**config.mk**
```make
export PLATFORM = ihp-sg13g2
export DESIGN_NAME = regfile_wb_arbiter_flat
export DESIGN_NICKNAME = d
export VERILOG_FILES = /design/src/rtl/regfile_wb_arbiter_if.sv /design/src/rtl/regfile_wb_arbiter.sv /design/src/flat_wrapper.sv
export SDC_FILE = /design/constraint.sdc
export NUM_CORES = 1
export LEC_CHECK = 0
export ABC_AREA = 1
export BUFFER_PORTS_ARGS = -buffer_cell sg13g2_buf_2
export CAP_MARGIN = 10
export CORE_MARGIN = 30
export CORE_UTILIZATION = 50
export CTS_CLUSTER_DIAMETER = 30
export CTS_CLUSTER_SIZE = 4
export DETAILED_ROUTE_END_ITERATION = 10
export PLACE_DENSITY = 0.81
export SYNTH_ARGS = -nofsm -noshare
export SYNTH_HDL_FRONTEND = slang
export SYNTH_SLANG_ARGS = --single-unit
```
**constraint.sdc**
```tcl
create_clock -name clock -period 3.5 [get_ports clock]
set_input_delay 0.525 -clock clock [delete_from_list [all_inputs] [get_ports clock]]
set_output_delay 0.525 -clock clock [all_outputs]
set_load 0.01 [all_outputs]
```
**src/rtl/regfile_wb_arbiter_if.sv**
```systemverilog
// Bus bundle for the register-file writeback arbiter: pipeline WB, long-latency
// issue/retire handshakes, decode hazard query and the register-file write port.
interface regfile_wb_arbiter_if #(
    parameter int XLEN = 64
);
    logic            pl_valid;
    logic [4:0]      pl_rd;
    logic [XLEN-1:0] pl_data;
    logic            iss_valid;
    logic [4:0]      iss_rd;
    logic            iss_ready;
    logic            lu_valid;
    logic [4:0]      lu_rd;
    logic [XLEN-1:0] lu_data;
    logic            lu_ready;
    logic [4:0]      rs1;
    logic [4:0]      rs2;
    logic [4:0]      rd;
    logic            rs1_used;
    logic            rs2_used;
    logic            rd_used;
    logic            hz_stall;
    logic            rf_we;
    logic [4:0]      rf_waddr;
    logic [XLEN-1:0] rf_wdata;
    logic            waw_err;

    modport slave (
        input  pl_valid, pl_rd, pl_data,
        input  iss_valid, iss_rd,
        output iss_ready,
        input  lu_valid, lu_rd, lu_data,
        output lu_ready,
        input  rs1, rs2, rd, rs1_used, rs2_used, rd_used,
        output hz_stall,
        output rf_we, rf_waddr, rf_wdata,
        output waw_err
    );

    modport master (
        output pl_valid, pl_rd, pl_data,
        output iss_valid, iss_rd,
        input  iss_ready,
        output lu_valid, lu_rd, lu_data,
        input  lu_ready,
        output rs1, rs2, rd, rs1_used, rs2_used, rd_used,
        input  hz_stall,
        input  rf_we, rf_waddr, rf_wdata,
        input  waw_err
    );
endinterface

```
**src/rtl/regfile_wb_arbiter.sv**
```systemverilog
// Single register-file write port shared by pipeline WB (priority) and a
// long-latency unit, with destination scoreboard, hazard and starvation stalls.
module regfile_wb_arbiter #(
    parameter int XLEN            = 64,
    parameter int MAX_OUTSTANDING = 4,
    parameter int MAX_WAIT        = 8
) (
    input logic              clock,
    input logic              reset,
    regfile_wb_arbiter_if.slave bus
);

    localparam int CW = $clog2(MAX_OUTSTANDING + 1);
    localparam int WW = $clog2(MAX_WAIT + 1);
    localparam logic [CW-1:0] MAX_OUT_C  = CW'(MAX_OUTSTANDING);
    localparam logic [CW-1:0] CNT_ONE_C  = CW'(32'd1);
    localparam logic [WW-1:0] MAX_WAIT_C = WW'(MAX_WAIT);
    localparam logic [WW-1:0] WAIT_ONE_C = WW'(32'd1);

    logic [31:0]     pending_r;
    logic [31:0]     pending_nxt_s;
    logic [31:0]     set_mask_s;
    logic [31:0]     clr_mask_s;
    logic [CW-1:0]   count_r;
    logic [CW-1:0]   count_nxt_s;
    logic [WW-1:0]   wait_r;
    logic [WW-1:0]   wait_nxt_s;
    logic            waw_err_r;
    logic            waw_hit_s;
    logic            rf_we_r;
    logic [4:0]      rf_waddr_r;
    logic [XLEN-1:0] rf_wdata_r;
    logic            lu_hs_s;
    logic            iss_ready_s;
    logic            iss_inc_s;
    logic            lu_dec_s;
    logic            starve_s;
    logic            hz_s;

    // Handshakes and scoreboard next-state (issue sets, retire clears)
    always_comb begin
        lu_hs_s       = bus.lu_valid && !bus.pl_valid;
        iss_ready_s   = ((bus.iss_rd == 5'd0) || !pending_r[bus.iss_rd]) && (count_r < MAX_OUT_C);
        iss_inc_s     = bus.iss_valid && iss_ready_s && (bus.iss_rd != 5'd0);
        lu_dec_s      = lu_hs_s && (bus.lu_rd != 5'd0) && pending_r[bus.lu_rd];
        set_mask_s    = iss_inc_s ? (32'd1 << bus.iss_rd) : 32'd0;
        clr_mask_s    = (lu_hs_s && (bus.lu_rd != 5'd0)) ? (32'd1 << bus.lu_rd) : 32'd0;
        pending_nxt_s = (pending_r & ~clr_mask_s) | set_mask_s;
        waw_hit_s     = (lu_hs_s && (bus.lu_rd != 5'd0) && !pending_r[bus.lu_rd]) ||
                        (bus.pl_valid && (bus.pl_rd != 5'd0) && pending_r[bus.pl_rd]);
    end

    // Outstanding-op counter next-state
    always_comb begin
        count_nxt_s = count_r;
        case ({iss_inc_s, lu_dec_s})
            2'b10:   count_nxt_s = count_r + CNT_ONE_C;
            2'b01:   count_nxt_s = count_r - CNT_ONE_C;
            default: count_nxt_s = count_r;
        endcase
    end

    // Starvation counter: counts cycles lu loses to pl, saturating
    always_comb begin
        wait_nxt_s = wait_r;
        if (!bus.lu_valid || lu_hs_s) begin
            wait_nxt_s = {WW{1'b0}};
        end else if (wait_r != MAX_WAIT_C) begin
            wait_nxt_s = wait_r + WAIT_ONE_C;
        end else begin
            wait_nxt_s = wait_r;
        end
    end

    // Decode hazard: state and decode inputs only, so no loop through pl/lu
    always_comb begin
        starve_s = (wait_r == MAX_WAIT_C);
        hz_s     = (bus.rs1_used && (bus.rs1 != 5'd0) && pending_r[bus.rs1]) ||
                   (bus.rs2_used && (bus.rs2 != 5'd0) && pending_r[bus.rs2]) ||
                   (bus.rd_used  && (bus.rd  != 5'd0) && pending_r[bus.rd])  ||
                   starve_s;
    end

    // Scoreboard, counters and sticky WAW flag
    always_ff @(posedge clock or negedge reset) begin
        if (!reset) begin
            pending_r <= 32'd0;
            count_r   <= {CW{1'b0}};
            wait_r    <= {WW{1'b0}};
            waw_err_r <= 1'b0;
        end else begin
            pending_r <= pending_nxt_s;
            count_r   <= count_nxt_s;
            wait_r    <= wait_nxt_s;
            waw_err_r <= waw_err_r || waw_hit_s;
        end
    end

    // Registered write port; address/data hold when nobody is granted
    always_ff @(posedge clock or negedge reset) begin
        if (!reset) begin
            rf_we_r    <= 1'b0;
            rf_waddr_r <= 5'd0;
            rf_wdata_r <= {XLEN{1'b0}};
        end else if (bus.pl_valid) begin
            rf_we_r    <= (bus.pl_rd != 5'd0);
            rf_waddr_r <= bus.pl_rd;
            rf_wdata_r <= bus.pl_data;
        end else if (bus.lu_valid) begin
            rf_we_r    <= (bus.lu_rd != 5'd0);
            rf_waddr_r <= bus.lu_rd;
            rf_wdata_r <= bus.lu_data;
        end else begin
            rf_we_r    <= 1'b0;
        end
    end

    assign bus.iss_ready = iss_ready_s;
    assign bus.lu_ready  = lu_hs_s;
    assign bus.hz_stall  = hz_s;
    assign bus.rf_we     = rf_we_r;
    assign bus.rf_waddr  = rf_waddr_r;
    assign bus.rf_wdata  = rf_wdata_r;
    assign bus.waw_err   = waw_err_r;

endmodule
```
**src/flat_wrapper.sv**
```systemverilog
// flat-port wrapper written by rule: the top's interface ports become plain ports
module regfile_wb_arbiter_flat 
#(
    parameter int XLEN            = 64,
    parameter int MAX_OUTSTANDING = 4,
    parameter int MAX_WAIT        = 8
)
  (clock, reset, bus_pl_valid, bus_pl_rd, bus_pl_data, bus_iss_valid, bus_iss_rd, bus_iss_ready, bus_lu_valid, bus_lu_rd, bus_lu_data, bus_lu_ready, bus_rs1, bus_rs2, bus_rd, bus_rs1_used, bus_rs2_used, bus_rd_used, bus_hz_stall, bus_rf_we, bus_rf_waddr, bus_rf_wdata, bus_waw_err);
  regfile_wb_arbiter_if #(.XLEN(XLEN)) bus_i ();
  input logic clock;
  input logic reset;
  input wire logic [$bits(bus_i.pl_valid)-1:0] bus_pl_valid;
  input wire logic [$bits(bus_i.pl_rd)-1:0] bus_pl_rd;
  input wire logic [$bits(bus_i.pl_data)-1:0] bus_pl_data;
  input wire logic [$bits(bus_i.iss_valid)-1:0] bus_iss_valid;
  input wire logic [$bits(bus_i.iss_rd)-1:0] bus_iss_rd;
  output wire logic [$bits(bus_i.iss_ready)-1:0] bus_iss_ready;
  input wire logic [$bits(bus_i.lu_valid)-1:0] bus_lu_valid;
  input wire logic [$bits(bus_i.lu_rd)-1:0] bus_lu_rd;
  input wire logic [$bits(bus_i.lu_data)-1:0] bus_lu_data;
  output wire logic [$bits(bus_i.lu_ready)-1:0] bus_lu_ready;
  input wire logic [$bits(bus_i.rs1)-1:0] bus_rs1;
  input wire logic [$bits(bus_i.rs2)-1:0] bus_rs2;
  input wire logic [$bits(bus_i.rd)-1:0] bus_rd;
  input wire logic [$bits(bus_i.rs1_used)-1:0] bus_rs1_used;
  input wire logic [$bits(bus_i.rs2_used)-1:0] bus_rs2_used;
  input wire logic [$bits(bus_i.rd_used)-1:0] bus_rd_used;
  output wire logic [$bits(bus_i.hz_stall)-1:0] bus_hz_stall;
  output wire logic [$bits(bus_i.rf_we)-1:0] bus_rf_we;
  output wire logic [$bits(bus_i.rf_waddr)-1:0] bus_rf_waddr;
  output wire logic [$bits(bus_i.rf_wdata)-1:0] bus_rf_wdata;
  output wire logic [$bits(bus_i.waw_err)-1:0] bus_waw_err;
  assign bus_i.pl_valid = bus_pl_valid;
  assign bus_i.pl_rd = bus_pl_rd;
  assign bus_i.pl_data = bus_pl_data;
  assign bus_i.iss_valid = bus_iss_valid;
  assign bus_i.iss_rd = bus_iss_rd;
  assign bus_iss_ready = bus_i.iss_ready;
  assign bus_i.lu_valid = bus_lu_valid;
  assign bus_i.lu_rd = bus_lu_rd;
  assign bus_i.lu_data = bus_lu_data;
  assign bus_lu_ready = bus_i.lu_ready;
  assign bus_i.rs1 = bus_rs1;
  assign bus_i.rs2 = bus_rs2;
  assign bus_i.rd = bus_rd;
  assign bus_i.rs1_used = bus_rs1_used;
  assign bus_i.rs2_used = bus_rs2_used;
  assign bus_i.rd_used = bus_rd_used;
  assign bus_hz_stall = bus_i.hz_stall;
  assign bus_rf_we = bus_i.rf_we;
  assign bus_rf_waddr = bus_i.rf_waddr;
  assign bus_rf_wdata = bus_i.rf_wdata;
  assign bus_waw_err = bus_i.waw_err;
  regfile_wb_arbiter #(.XLEN(XLEN), .MAX_OUTSTANDING(MAX_OUTSTANDING), .MAX_WAIT(MAX_WAIT)) u_core (.clock(clock), .reset(reset), .bus(bus_i));
endmodule
```
==> flow_summary.toml, run 1 <==
[status]
status = "finished, violations left"
violations = "fanout limit"

[global_route]
grt_start_max_net_pins = 17
grt_pass1_wl_mm = 54.9
grt.total_usage = 0.101
grt_pass1_vias = 7367
overflow = 0
antenna_found_initial = 0

[placement]
dpl.hpwl_mm = 31.3
numPortBuffers = 239
gp_congestion = 0.632
dpl_cell_area_um2 = 14700

[synthesis]
synth-warning-count = 1
ys_top_cells_by_area = "dfrbpq_1 (42%), nand2_1 (16%), nand3_1 (12%)"
ys.flop_type = "dfrbpq_1"
ys_types = 29
seq_area_frac_synth = 0.422
ys_ff_latch = 109
synth_nets = 1144
netlist_area_um2 = 12600
syn_avg_cell_area_um2 = 12.9
synthDominantCellAreaShare = 0.422
netlist.top_cell.by_area = "dfrbpq_1"
synthCells = 978

[run]
drv_cap = 0

[route]
routedWlPerCell_um = 30.9
wirelength_mm = 38.2
num_vias = 7893
wl_metal3_mm = 17.6
viasPerCell = 6.38
top_layer_used = "Metal5"
drt_pass1_iterations = 5
drt-initial-drc-count = 644
wirelength_metal2_mm = 18.0
drcViolationCount = 0
ant_nets = 0
metal4_length_mm = 2.57

[sta]
hold_viol_final = 0
setup_viol = 0
worstMarginPinSlew_ns = 0.337
slew_headroom = 0.865
grt_setup_unrepaired = "no"
setup-tns-final_ns = 0
drv_slew = 0
fin_crit_ns = 2.16
drv_fanout = 1
finClkSkew_ns = 0.00622
fmax_ghz = 0.462
period_share = 0.618

[critical_path]
critical_path_required_ns = 2.97
cp-start-kind = "input pin"
path_class = "input pin to output pin"
crit_fanout = 8
worst_ep_arrival_time_ns = 1.64
startpoint = "bus_iss_rd[0]"
ff2ff_path_depth = 12
r2r_start = "u_core.pending_r[7]"
crit_path_end_kind = "output pin"

[pwr]
p_leak_nw = 699
finalPower_mw = 3.83
ir_drop_uv = 3840
power.density_nw_per_um2 = 248

[clock_network]
ctsHoldBuffers = 0
clock-sinks = 109
clockRootBuffer = "buf_8"
clock_path_buffers = 2
cts_tree = "built"
cts_setup_buffers = 0
htree_num_levels = 4
path_clk_slew_ns = 0.03
post_cts_resized = 0
cts_made_buffers = 17
clock_latency_ns = 0.30

[cells_and_area]
fin_area_um2 = 15400
final_net_count = 1402
final_core_util = 0.613
areaGrowthSynthToFinish_pct = 21.9
fillers = 1357
diodes = 0
drive_above_1_share = 0.234

[worst_hold_path]
hold_path_class = "flop to flop"
min-delay-start = "u_core.wait_r[0]"
whs_path_depth = 1

[floorplan]
die_area_um2 = 48000
dieHeight_um = 219
num_tap_cells = 0
placementRows = 42
pin_count = 240
die_w_um = 219
coreArea_um2 = 25100
start_util = 0.503
-- cell families after synthesis --
family,after synthesis,share of synthesized area
xor+xnor,4,0.00459
buf+inv,144,0.0891
simple gates,522,0.339
flops,109,0.422
compound gates,199,0.146
-- report_power, final --
part           internal, mW  switching (mW)  total (mW)
combinational         0.256           0.388       0.644
sequential             1.93           0.212        2.15
clock                 0.686           0.349        1.04
total                  2.88           0.949        3.83
-- critical path: stages --
cell	delay [ns]
buf_2	0.08
buf_1	0.14
nor2_2	0.11
buf_1	0.18
a22oi_1	0.12
nand2_1	0.07
nand2_1	0.06
nand2_1	0.04
nand3_1	0.11
and2_1	0.11
buf_2	0.09
-- final cells by class --
type,count,area (um^2),area share
Multi-Input combinational cell,725,6180,0.401
Sequential cell,109,5340,0.346
Clock inverter,3,16.3,0.00106
Inverter,64,386,0.0251
Clock buffer,17,749,0.0486
Timing Repair Buffer,319,2750,0.178
-- state kept, by name, indices dropped and copies added (netlist names) --
signal	flops
u_core.bus.rf_wdata	64
u_core.pending_r	31
u_core.bus.rf_waddr	5
u_core.wait_r	4
u_core.count_r	3
u_core.bus.rf_we	1
u_core.bus.waw_err	1
-- stage by stage --
stage	instances	hold WS, ns	setup WS [ns]
detailed placement	1217	0.271	1.33
finish	1237	0.281	1.34
global placement	1217	0.266	1.38
CTS	1237	0.281	1.35
floorplan	978	0.249	1.60
global route	1237	0.295	1.27
-- synthesized netlist by cell type (2+ instances only) --
| cell type | n |
|---|---|
| and2_1 | 4 |
| nand2b_1 | 3 |
| and3_1 | 2 |
| buf_1 | 63 |
| a22oi_1 | 13 |
| nand2_1 | 276 |
| nor2b_2 | 3 |
| nand4_1 | 13 |
| nor2_1 | 28 |
| buf_16 | 2 |
| buf_8 | 2 |
| xnor2_1 | 4 |
| inv_2 | 2 |
| nor3_1 | 8 |
| nor2_2 | 11 |
| a21oi_1 | 64 |
| nand3_1 | 161 |
| nand2_2 | 9 |
| nor3_2 | 3 |
| a21o_1 | 2 |
| o21ai_1 | 119 |
| dfrbpq_1 | 109 |
| inv_1 | 57 |
| buf_2 | 8 |
| buf_4 | 5 |
| inv_4 | 4 |
-- layout by cell type (no fill, tap or decap), types with 2 or more instances in the layout --
| cell | synthesis | final |
|---|---|---|
| nand2_1 | 276 | 276 |
| buf_2 | 8 | 239 |
| nand3_1 | 161 | 161 |
| o21ai_1 | 119 | 119 |
| dfrbpq_1 | 109 | 109 |
| buf_1 | 63 | 80 |
| a21oi_1 | 64 | 64 |
| inv_1 | 57 | 60 |
| nor2_1 | 28 | 28 |
| buf_16 | 2 | 16 |
| a22oi_1 | 13 | 13 |
| nand4_1 | 13 | 13 |
| nor2_2 | 11 | 11 |
| nand2_2 | 9 | 9 |
| nor3_1 | 8 | 8 |
| inv_4 | 4 | 4 |
| and2_1 | 4 | 4 |
| xnor2_1 | 4 | 4 |
| nor2b_2 | 3 | 3 |
| nor3_2 | 3 | 3 |
| nand2b_1 | 3 | 3 |
| inv_2 | 2 | 2 |
| and3_1 | 2 | 2 |
| a21o_1 | 2 | 2 |
-- worst paths after layout --
| path | endpoint | slack (ns) |
|---|---|---|
| setup / recovery | bus_iss_ready | 1.34 |
| hold / removal | u_core.wait_r[0] | 0.28 |
| setup reg to reg | u_core.pending_r[10] | 1.84 |
| hold reg to reg | u_core.wait_r[0] | 0.28 |
| max in group asynchronous | u_core.pending_r[30] | 2.13 |
| min in group asynchronous | u_core.bus.rf_wdata[27] | 0.44 |
-- metal layers --
layer	vias up	track usage
Metal1	3857	-
Metal2	3601	0.242
Metal3	418	0.167
Metal4	17	0.00372
Metal5	-	0
Note: power is estimated with default switching activity, not from simulation.
==> run 2: changes to the inputs <==
--- a/config.mk
+++ b/config.mk
@@ -9,7 +9,7 @@
 export BUFFER_PORTS_ARGS = -buffer_cell sg13g2_buf_2
 export CAP_MARGIN = 10
 export CORE_MARGIN = 30
-export CORE_UTILIZATION = 50
+export CORE_UTILIZATION = 48
 export CTS_CLUSTER_DIAMETER = 30
 export CTS_CLUSTER_SIZE = 4
 export DETAILED_ROUTE_END_ITERATION = 10
==> constraint.sdc (replaced) <==
create_clock -name clock -period 1.8 [get_ports clock]
set_input_delay 0.27 -clock clock [delete_from_list [all_inputs] [get_ports clock]]
set_output_delay 0.27 -clock clock [all_outputs]
set_load 0.01 [all_outputs]
==> run 2 against run 1 <==
- the run still ends with fanout limit unresolved
- sequential power up 90%
- sequential share of layout area down 0.53 points
- die area up 3.0%
- critical path type is now flop to output pin
- critical endpoint is now bus_hz_stall
- largest cell class unchanged
==> flow_summary.toml, run 2 (synthesis gave the netlist of run 1 again) <==
[clock_network]
path_clk_slew_ns = 0.03
clock_latency_ns = 0.29
clock_path_buffers = 2
cts_tree = "built"
cts_setup_buffers = 0
cts_made_buffers = 17
clock-sinks = 109
clockRootBuffer = "buf_8"
htree_num_levels = 4

[pwr]
ir_drop_uv = 18400
p_leak_nw = 720
power.density_nw_per_um2 = 480

[critical_path]
crit_end = "bus_hz_stall"
crit_path_end_kind = "output pin"
cp-start-kind = "flop"
path_cells = "inv_1 > a21oi_1 > o21ai_1 > nand3_1 > nand3_1 > nand4_1 > nand2_1 > a21oi_1 > nor2_1 > nand3_1 > buf_2"
crit_top_cell = "nand3_1"
startpoint = "u_core.pending_r[28]"
crit_fanout = 5
crit_path_max_incr_delay_ns = 0.20
path_buf_inv = 2
r2r_setup_slack_ns = 0.19
worst_ep_arrival_time_ns = 1.40
slowest_stage = "dfrbpq_1"
ff2ff_path_depth = 12
r2r_start = "u_core.pending_r[5]"
crit_family = "simple AND/OR/NAND/NOR gates"
path_class = "flop to output pin"
cp.depth = 11
reg2reg_to = "u_core.pending_r[29]"
critical_path_required_ns = 1.53

[sta]
worstMarginPinSlew_ns = 0.315
fmax_ghz = 0.598
finClkSkew_ns = 0.00487
slew_headroom = 0.874
setup-tns-final_ns = 0
hold_viol_final = 0
drv_fanout = 1
grt_setup_unrepaired = "no"
period_share = 0.928
setup_ws_ns = 0.129
drv_slew = 0
setup_viol = 0
fin_crit_ns = 1.67

[route]
num_vias = 7984
viasPerCell = 6.30
drt_pass1_iterations = 5
drt-initial-drc-count = 570
drcViolationCount = 0
routedWlPerCell_um = 31.4
ant_nets = 0
wirelength_mm = 39.8

[placement]
gp_congestion = 0.594
dpl.hpwl_mm = 33.1
numPortBuffers = 239
place_ws_ns = 0.0296

[global_route]
antenna_found_initial = 0
grt_pass1_vias = 7820
grt_start_max_net_pins = 17
grt.total_usage = 0.103
overflow = 0
grt_pass1_wl_mm = 57.1

[cells_and_area]
layout_commonest_cell = "nand2_1"
final_net_count = 1432
largest_register_ffs = 64
areaGrowthSynthToFinish_pct = 23.8
drive_above_1_share = 0.232
layout_common_cells = "nand2_1 (276), buf_2 (241), nand3_1 (161)"
diodes = 0

[worst_hold_path]
min-delay-start = "bus_lu_data[14]"
hold_path_class = "input pin to flop"

[floorplan]
placementRows = 42
coreArea_um2 = 25700
pin_count = 240
die_area_um2 = 49400
start_util = 0.493
die_w_um = 222
dieHeight_um = 222
num_tap_cells = 0

[run]
drv_cap = 0

[status]
status = "finished, violations left"
violations = "fanout limit"
run 2: cell types whose count changed in the layout (fill, tap and decap cells not counted), sizes merged:
cell and delta:
buf +30
run 2: area by class of cell:
type,instances,area [um^2]
timing repair buffer,349,2990
fill,1399,10000
multi-input combinational,725,6180
clock buffer,17,749
inverter,64,388
clock inverter,3,16.3
sequential,109,5340
run 2: tightest hold or removal path: cells and delay by family:
family	cells	cell delay, ns
buf+inv	1	0.06
simple gates	2	0.09
run 2: per-stage QoR:
stage          cell area, um^2  hold slack, ns  total power, mW   util  cells
2_1_floorplan            12700           0.249             4.78      -    978
3_3_place_gp             14900           0.268             5.46  0.580   1248
3_5_place_dp             14900           0.275             5.49  0.580   1248
4_1_cts                  15700           0.131             7.51  0.610   1268
5_1_grt                  15700           0.123             7.79  0.610   1267
6_report                 15700           0.154             7.51  0.610   1267
run 2: how the worst min path moves through the flow:
stage                              endpoint  slack, ns  cells after the start
floorplan                  u_core.wait_r[0]       0.25                      1
global placement           u_core.wait_r[0]       0.27                      1
detailed placement         u_core.wait_r[0]       0.28                      1
CTS                 u_core.bus.rf_wdata[28]       0.13                      3
global route        u_core.bus.rf_wdata[53]       0.12                      3
finish              u_core.bus.rf_wdata[14]       0.15                      3
run 2: power breakdown:
group          internal, mW  switching (mW)
registers              3.76           0.319
logic                 0.534           0.880
clock network          1.34           0.684
run 2: repair_timing:
action | 4_1_cts | 5_1_grt
endpoints found under the setup margin | 0 | 1
resized for setup | 0 | 1
hold buffers | 0 | 0
endpoints found under the hold margin | 0 | 0
run 2: metal layers:
metal   up-vias  wire [um]  global-route usage  share of wire
Metal3      356      17700               0.165           0.45
Metal2     3693      19400               0.250           0.49
Metal4       21       2570             0.00711          0.064
Metal1     3914          -                   -              -
Metal5        -        141                   0         0.0035
==> run 3: changes to the inputs <==
--- a/config.mk
+++ b/config.mk
@@ -9,11 +9,11 @@
 export BUFFER_PORTS_ARGS = -buffer_cell sg13g2_buf_2
 export CAP_MARGIN = 10
 export CORE_MARGIN = 30
-export CORE_UTILIZATION = 48
+export CORE_UTILIZATION = 40
 export CTS_CLUSTER_DIAMETER = 30
 export CTS_CLUSTER_SIZE = 4
 export DETAILED_ROUTE_END_ITERATION = 10
-export PLACE_DENSITY = 0.81
+export PLACE_DENSITY = 0.7
 export SYNTH_ARGS = -nofsm -noshare
 export SYNTH_HDL_FRONTEND = slang
 export SYNTH_SLANG_ARGS = --single-unit
==> run 3 against run 2 <==
- global-route usage is 0.90 points lower
- clock skew is 0.0026 ns lower
- worst setup slack worse by 0.013 ns
- final cell count is 0.47% higher
- the run still ends with fanout limit unresolved
- clock power hardly changed
- sequential power hardly changed
- wire length is 3.7% higher
- die area is 14% higher
- non-clock buffer count is 6 higher
- largest power group unchanged
- critical path type unchanged
- critical endpoint unchanged
- worst hold slack worse by 0.0029 ns
==> flow_summary.toml, run 3 (synthesis gave the netlist of run 1 again) <==
[status]
status = "finished, violations left"
violations = "fanout limit"

[sta]
worstMarginPinSlew_ns = 0.353
hold_viol_final = 0
slew_headroom = 0.859
setup_viol = 0
finClkSkew_ns = 0.00231
fmax_ghz = 0.594
period_share = 0.935
grt_setup_unrepaired = "no"
fin_crit_ns = 1.68
drv_slew = 0
drv_fanout = 1

[cells_and_area]
fin_cells = 1273
drive_above_1_share = 0.237
fin_area_um2 = 15700
final_net_count = 1438
layout_common_cells = "nand2_1 (276), buf_2 (247), nand3_1 (161)"
diodes = 0
fillers = 1890
largest_register_ffs = 64
layout_commonest_cell = "nand2_1"
areaGrowthSynthToFinish_pct = 24.4

[global_route]
grt_start_max_net_pins = 17
antenna_found_initial = 0
grt_pass1_vias = 7922
grt.total_usage = 0.0942
overflow = 0
grt_pass1_wl_mm = 60.4

[critical_path]
crit_top_cell = "nand3_1"
r2r_start = "u_core.pending_r[28]"
cp-start-kind = "flop"
slowest_stage = "dfrbpq_1"
path_cells = "inv_1 > buf_1 > a21oi_1 > o21ai_1 > nand3_1 > nand3_1 > nand4_1 > nand3_1 > nand3_1 > buf_2"
crit_fanout = 4
r2r_setup_slack_ns = 0.14
crit_path_end_kind = "output pin"
startpoint = "u_core.pending_r[12]"
critical_path_required_ns = 1.53
worst_ep_arrival_time_ns = 1.41
crit_path_max_incr_delay_ns = 0.23
reg2reg_to = "u_core.count_r[2]"
ff2ff_path_depth = 13
path_class = "flop to output pin"

[floorplan]
num_tap_cells = 0
coreArea_um2 = 30800
placementRows = 46
pin_count = 240
die_area_um2 = 56600
die_w_um = 238
start_util = 0.411
dieHeight_um = 238

[clock_network]
cts_tree = "built"
clock-sinks = 109
cts_made_buffers = 17
cts_setup_buffers = 0
htree_num_levels = 4
clock_latency_ns = 0.29
clock_path_buffers = 2
path_clk_slew_ns = 0.03
clockRootBuffer = "buf_8"

[route]
wl_metal3_mm = 19.0
metal4_length_mm = 2.34
ant_nets = 0
wirelength_metal2_mm = 19.8
routedWlPerCell_um = 32.4
drt_pass1_iterations = 5
drcViolationCount = 0
viasPerCell = 6.30
wirelength_mm = 41.3
num_vias = 8025
drt-initial-drc-count = 639

[worst_hold_path]
min_to = "u_core.bus.rf_wdata[35]"
whs_path_depth = 3
hold_path_class = "input pin to flop"
min-delay-start = "bus_lu_data[35]"

[placement]
dp.cells = 1253
dpl_cell_area_um2 = 15000
numPortBuffers = 239
dpl.hpwl_mm = 34.2
gp_congestion = 0.632

[pwr]
power.density_nw_per_um2 = 482
p_leak_nw = 1020
ir_drop_uv = 12300

[run]
drv_cap = 0
==> run 3: cell count changes in the layout (fill, tap and decap cells not counted) <==
cell	change
inv_1	+1
buf_1	-2
buf_2	+6
inv_2	-1
buf_4	+2
dfrbpq_1	-1
dfrbpq_2	+1
==> run 3: repair_timing <==
action | in CTS | in global routing
gates resized for setup | 0 | 2
endpoints found under the setup margin | 0 | 1
hold buffers | 0 | 0
==> run 3: cell type report <==
class,count,area [um^2],share of cell area
clock buffers,17,749,0.0476
repair buffers,355,3060,0.194
inverters,64,386,0.0246
flip-flops and latches,109,5340,0.340
multi-input cells,725,6180,0.393
clock inverters,3,16.3,0.00104
==> run 3: layer usage <==
layer / track usage / vias to the layer above / part of all wire
Metal1: - / 3927 / -
Metal5: 0.000662 / - / 0.0055
Metal3: 0.156 / 340 / 0.46
Metal2: 0.227 / 3740 / 0.48
Metal4: 0.00136 / 18 / 0.057
==> run 3: worst max-delay path by stage <==
stage                     cells past startpoint                    to  slack (ns)
after global placement                       14     u_core.count_r[1]        0.06
after CTS                                     9          bus_hz_stall        0.04
after floorplan                              16  u_core.pending_r[12]        0.32
after detailed placement                     16     u_core.count_r[2]       -0.06
after global routing                         10          bus_hz_stall       0.007
final                                        10          bus_hz_stall        0.12
==> run 3: critical path, delay by kind of cell, from the launching register on <==
family	cells	cell delay, ns
AOI/OAI and AO/OA	2	0.14
buffers and inverters	3	0.33
DFF	1	0.23
and+or+nand+nor	5	0.42
==> run 3: through the flow <==
stage / util / power (mW) / hold WS, ns / worst slack, ns / TNS [ns]
3_3_place_gp: 0.486 / 5.53 / 0.271 / 0.0555 / 0
6_report: 0.511 / 7.58 / 0.151 / 0.116 / 0
4_1_cts: 0.511 / 7.58 / 0.132 / 0.0414 / 0
2_1_floorplan: - / 4.78 / 0.249 / 0.322 / 0
5_1_grt: 0.511 / 7.88 / 0.118 / 0.00740 / 0
3_5_place_dp: 0.486 / 5.54 / 0.271 / -0.0622 / -0.103
==> run 3: report_power, final <==
part / internal, mW / switching (mW)
Sequential: 3.76 / 0.304
Clock: 1.33 / 0.692
Combinational: 0.554 / 0.931
